===== config.mk =====
export PLATFORM = ihp-sg13g2
export DESIGN_NAME = jpeg_stream_framer
export DESIGN_NICKNAME = d
export VERILOG_FILES = /design/src/rtl/jpeg_stream_framer.sv
export SDC_FILE = /design/constraint.sdc
export NUM_CORES = 1
export LEC_CHECK = 0
export BUFFER_PORTS_ARGS = -buffer_cell sg13g2_buf_2
export CAP_MARGIN = 40
export CORE_MARGIN = 20
export CORE_UTILIZATION = 25
export CTS_BUF_LIST = sg13g2_buf_8
export DETAILED_ROUTE_END_ITERATION = 10
export HOLD_SLACK_MARGIN = 0.08
export PLACE_DENSITY_LB_ADDON = 0.15
export SETUP_SLACK_MARGIN = 0.15
export SYNTH_ARGS = -nofsm -noshare
export SYNTH_HDL_FRONTEND = slang
export SYNTH_SLANG_ARGS = --single-unit

===== constraint.sdc =====
create_clock -name clock -period 1.6 [get_ports clock]
set_input_delay 0.24 -clock clock [delete_from_list [all_inputs] [get_ports clock]]
set_output_delay 0.24 -clock clock [all_outputs]
set_load 0.03 [all_outputs]

===== src/rtl/jpeg_stream_framer.sv =====
// jpeg_stream_framer: wraps compressor bytes with an EBR-held JFIF header and a trailing FF D9 EOI marker
module jpeg_stream_framer #(
    parameter int HEADER_LEN     = 328,
    parameter int HDR_ADDR_WIDTH = 9,
    parameter int FIFO_AW        = 6
) (
    input  logic                      clock,
    input  logic                      reset,
    input  logic                      frame_start,
    input  logic                      frame_end,
    input  logic                      in_valid,
    input  logic [7:0]                in_data,
    output logic [HDR_ADDR_WIDTH-1:0] header_ebr_raddr,
    output logic                      header_ebr_ren,
    output logic                      header_ebr_rclk,
    input  logic [7:0]                header_ebr_dout,
    output logic                      out_valid,
    output logic [7:0]                out_data,
    output logic                      out_sof,
    output logic                      out_eof,
    output logic                      busy,
    output logic                      dropped
);
    typedef enum logic [2:0] {IDLE, HEADER, STREAM, EOI_FF, EOI_D9} state_t;
    localparam logic [HDR_ADDR_WIDTH:0] HDR_END = (HDR_ADDR_WIDTH + 1)'(HEADER_LEN);

    state_t                  state, state_nx;
    logic [HDR_ADDR_WIDTH:0] cnt;
    logic [7:0]              mem [2**FIFO_AW];
    logic [FIFO_AW:0]        wp, rp;
    logic [7:0]              pop_data;
    logic                    empty, full, push, pop, drop, hdr_last;
    logic                    end_pending, hdr_vld, hdr_sof, pop_vld;

    assign empty            = wp == rp;
    assign full             = (wp[FIFO_AW] != rp[FIFO_AW]) && (wp[FIFO_AW-1:0] == rp[FIFO_AW-1:0]);
    assign hdr_last         = cnt == HDR_END;
    assign pop              = state == STREAM && !empty;
    // a pop in the same cycle frees a slot, so a full FIFO still accepts
    assign push             = in_valid && (state == HEADER || state == STREAM) && (!full || pop);
    assign drop             = in_valid && !push;
    assign header_ebr_ren   = state == HEADER && !hdr_last;
    assign header_ebr_raddr = cnt[HDR_ADDR_WIDTH-1:0];
    assign header_ebr_rclk  = clock;
    assign busy             = state != IDLE;
    // header bytes come straight from the EBR's registered output; EOI bytes are decoded from state
    assign out_valid        = hdr_vld || pop_vld || state == EOI_FF || state == EOI_D9;
    assign out_data         = hdr_vld ? header_ebr_dout : state == EOI_FF ? 8'hFF :
                              state == EOI_D9 ? 8'hD9 : pop_data;
    assign out_sof          = hdr_sof;
    assign out_eof          = state == EOI_D9;

    // next-state decode; HEADER holds one extra cycle so the last EBR byte is emitted
    always_comb begin
        state_nx = state;
        case (state)
            IDLE:    state_nx = frame_start ? HEADER : IDLE;
            HEADER:  state_nx = hdr_last ? STREAM : HEADER;
            STREAM:  state_nx = (end_pending && empty && !in_valid) ? EOI_FF : STREAM;
            EOI_FF:  state_nx = EOI_D9;
            default: state_nx = IDLE;
        endcase
    end

    // state register
    always_ff @(posedge clock) begin
        if (reset) state <= IDLE;
        else       state <= state_nx;
    end

    // header read counter and the one-cycle-delayed header output strobe
    always_ff @(posedge clock) begin
        if (reset) begin
            cnt     <= '0;
            hdr_vld <= 1'b0;
            hdr_sof <= 1'b0;
        end else begin
            cnt     <= header_ebr_ren ? cnt + 1'b1 : '0;
            hdr_vld <= header_ebr_ren;
            hdr_sof <= header_ebr_ren && cnt == '0;
        end
    end

    // FIFO storage, no reset needed
    always_ff @(posedge clock) begin
        if (push) mem[wp[FIFO_AW-1:0]] <= in_data;
    end

    // FIFO pointers and registered pop output
    always_ff @(posedge clock) begin
        if (reset) begin
            wp       <= '0;
            rp       <= '0;
            pop_vld  <= 1'b0;
            pop_data <= 8'h00;
        end else begin
            if (push) wp <= wp + 1'b1;
            if (pop) begin
                rp       <= rp + 1'b1;
                pop_data <= mem[rp[FIFO_AW-1:0]];
            end
            pop_vld <= pop;
        end
    end

    // frame-level flags: pending end-of-frame and sticky drop indicator
    always_ff @(posedge clock) begin
        if (reset) begin
            end_pending <= 1'b0;
            dropped     <= 1'b0;
        end else begin
            end_pending <= (state == IDLE && frame_start) ? 1'b0 :
                           end_pending || (frame_end && (state == HEADER || state == STREAM));
            dropped     <= ((state == IDLE && frame_start) ? 1'b0 : dropped) || drop;
        end
    end
endmodule


==> key figures <==
Clocking
  – Reg clk slew, reported paths: roughly 30 ps
  – CTS tree: built
  – Worst skew pair latency: around 460 ps

Timing
  – Finish-stage setup viols: 72
  – Crit path time final: roughly 1800 ps
  – RSZ-0062 raised after global routing: yes
  – Hold Vio Cnt, Final: 0
  – Relative max-transition margin: around 80%
  – Max Freq: 544 MHz
  – Slew @ Worst Pin: 510 ps
  – Fin. max-slew vios: 0
  – Final period util: 115%
  – Worst setup margin: -239 ps
  – Worst Skew: around 21 ps
  – Max-fanout violation count: 1

Floorplanning
  – Starting Density: 25.3%
  – Tap cells: 0
  – DIE AREA: 0.233 mm²
  – Core area: around 0.19 mm²
  – Die Y: a little under 500 µm
  – Num rows: ~120
  – Die width: a little under 500 µm
  – Io pins: 45

Finish
  – Antenna Cells: 0
  – Nets: between 2,000 and 3,000
  – Most common cell after layout, fill and taps aside: mux2_1
  – Layout area overhead: 23.8%
  – FILL cells: ~12,000
  – Most frequent cells in the layout: mux2_1, tiehi, dfrbpq_1
  – Post-route design area: about 0.061 mm²
  – Share of post-route cells with drive strength above 1: about a fifth

Min path
  – Tightest Hold Check Type: in -> reg
  – Hold wc startpoint: in_data[1]
  – Hold Crit Endpoint: mem[48][1]
  – Hold depth: 2

Global routing
  – Global-route wire length before repair: about 170,000 µm
  – Total GRT Usage: under 10%
  – Initial antenna violation count: 0
  – Grt ovf: 0
  – Largest net degree at the start of global routing: 17
  – Number of global-route vias before repair: roughly 19,000

Yosys
  – Cell taking the most area after synthesis: dfrbpq_1
  – Ys Warns: 1
  – Post-synthesis register bit count: approximately 550
  – Mapped cell area: ~0.05 mm²
  – Cells after synthesis: around 2,000
  – Top cell type's share of synthesized area: 55.2%
  – Sequential share of the synthesized area: 55.2%
  – Distinct cell type count after synthesis: 37
  – Avg Cell Area, Syn: approximately 24 µm²
  – Largest cells by area after synthesis: dfrbpq_1, mux2_1, mux4_1, buf_8, buf_1

Setup path
  – CP most frequent cell: buf_1
  – Reg2reg end: out_sof
  – Worst-case reg-to-reg path depth: 19
  – Critical Path Slowest Stage Cell: or4_1
  – Register-to-Register Setup Slack: -240 ps
  – Crit-path leading delay family: buffers and inverters
  – CP Class: reg -> reg
  – Worst stage delay on the critical path: ~210 ps
  – CP startpoint kind: flip-flop
  – Critical path capture point type: flip-flop
  – Arrival @ worst endpoint: around 2200 ps
  – Crit path buf inv count: 16
  – Reg-to-reg startpoint: cnt[4]
  – Critical path cell sequence: or4_1 -> nor4_2 -> buf_1 -> buf_1 -> buf_1 -> buf_1 -> buf_1 -> buf_1 -> buf_2 -> buf_2 -> buf_2 -> buf_2 -> buf_2 -> buf_2 -> buf_2 -> buf_1 -> buf_1 -> buf_1 -> and3_1
  – Worst-path fanout max: 2
  – Data required, critical path: 1930 ps
  – Crit path from: cnt[4]

Routing
  – DRC errors left: 0
  – Drt first pass iters: 4
  – Drt wl/cell: just under 40 µm
  – DR vias: between 15,000 and 20,000
  – Via-to-Cell Ratio: 5.85
  – Iter 0 DRT Violations: about 680
  – Post-Route WL: approximately 120,000 µm
  – ANT nets after route: 0

Power
  – Pwr Density: 465 mW/mm²
  – Leakage power: ~8700 nW
  – VDD IR-drop max: between 15,000 and 20,000 µV
  – Tot Pwr: between 20 and 30 mW

Placement
  – Area post-placement: 0.0553 mm²
  – Placer Congestion: 0.486
  – Number of port buffers: 44
  – DP HPWL: around 86,000 µm

Job
  – Max cap viols: 0

Run status
  – Failing checks: fanout limit, setup timing
  – Status: finished with violations
-- area by class of cell --
cell class / instances / area (µm²) / area share, %
clock inverters: 3 / 23.6 / 0.0389
clock buffers: 101 / 2370 / 3.90
tie cells: 552 / 4010 / 6.60
flip-flops and latches: 552 / 27100 / 44.6
repair buffers: 516 / 7780 / 12.8
inverters: 29 / 165 / 0.272
multi-input cells: 1184 / 19300 / 31.8
-- worst max-delay path by stage --
stage / endpoint / slack [ps] / depth (start not counted)
after detailed placement: pop_data[7] / -300 / 9
after CTS: header_ebr_ren / -130 / 7
after global routing: out_sof / -300 / 19
after global placement: pop_data[7] / -300 / 9
after floorplan: mem[52][7] / 160 / 11
final: out_sof / -240 / 19
-- cells by family after synthesis --
family / Yosys count / synth area share (%)
buf+inv: 270 / 6.35
mux: 660 / 28.1
xor+xnor: 25 / 0.740
compound gates: 150 / 3.19
flops: 552 / 55.2
other cells: 1 / 0.0148
simple gates: 349 / 6.39
-- layer usage --
| metal | vias to the layer above | global-route usage [%] | routed length, µm |
|---|---|---|---|
| Metal5 | - | 0 | 0 |
| Metal4 | 0 | 0.0778 | 1690 |
| Metal3 | 188 | 11.1 | 55100 |
| Metal2 | 8008 | 14.9 | 59900 |
| Metal1 | 8985 | - | - |
-- cells in the mapped netlist (all sizes together) --
library cell and instances:
mux2 569, dfrbpq 552, buf 241, nor2 102, mux4 91, nand2 72
o21ai 57, nand2b 43, a21oi 39, inv 29, nor3 23, a221oi 22
a22oi 22, and2 20, nand3 17, xor2 15, nor4 14, and3 11
a21o 10, xnor2 10, nand4 9, nor2b 9, or2 9, and4 8
nand3b 4, or3 4, or4 4, tiehi 1
-- power breakdown --
part	total, mW	switching [mW]	internal [mW]
clock	8.46	3.84	4.62
sequential	18.9	0.0478	18.8
combinational	0.880	0.552	0.328
-- flip-flops by register name, indices dropped and copies added (netlist names), 3 cells and up --
name,count
cnt,10
mem,512
pop_data,8
rp,7
state,3
wp,7
-- stage by stage --
stage | utilization (%) | setup TNS [ps] | std cells | setup slack, ps | hold WS [ps]
6_report | 31.3 | -1680 | 2937 | -239 | 170
5_1_grt | 31.3 | -15230 | 2937 | -305 | 93.9
4_1_cts | 30.9 | -463 | 2919 | -131 | 95.7
3_5_place_dp | 28.5 | -18610 | 2732 | -304 | 300
3_3_place_gp | 28.5 | -21180 | 2732 | -302 | 292
2_1_floorplan | - | 0 | 2558 | 160 | 284
-- what timing repair did --
action                                  CTS  global route
hold buffers                              7             1
hold endpoints to repair                 19             1
resized for setup                       213            69
pin swaps                                80            35
setup buffers                            77            17
cloned                                    0             0
endpoints found under the setup margin  548           547
Note: power is estimated with default switching activity, not from simulation.
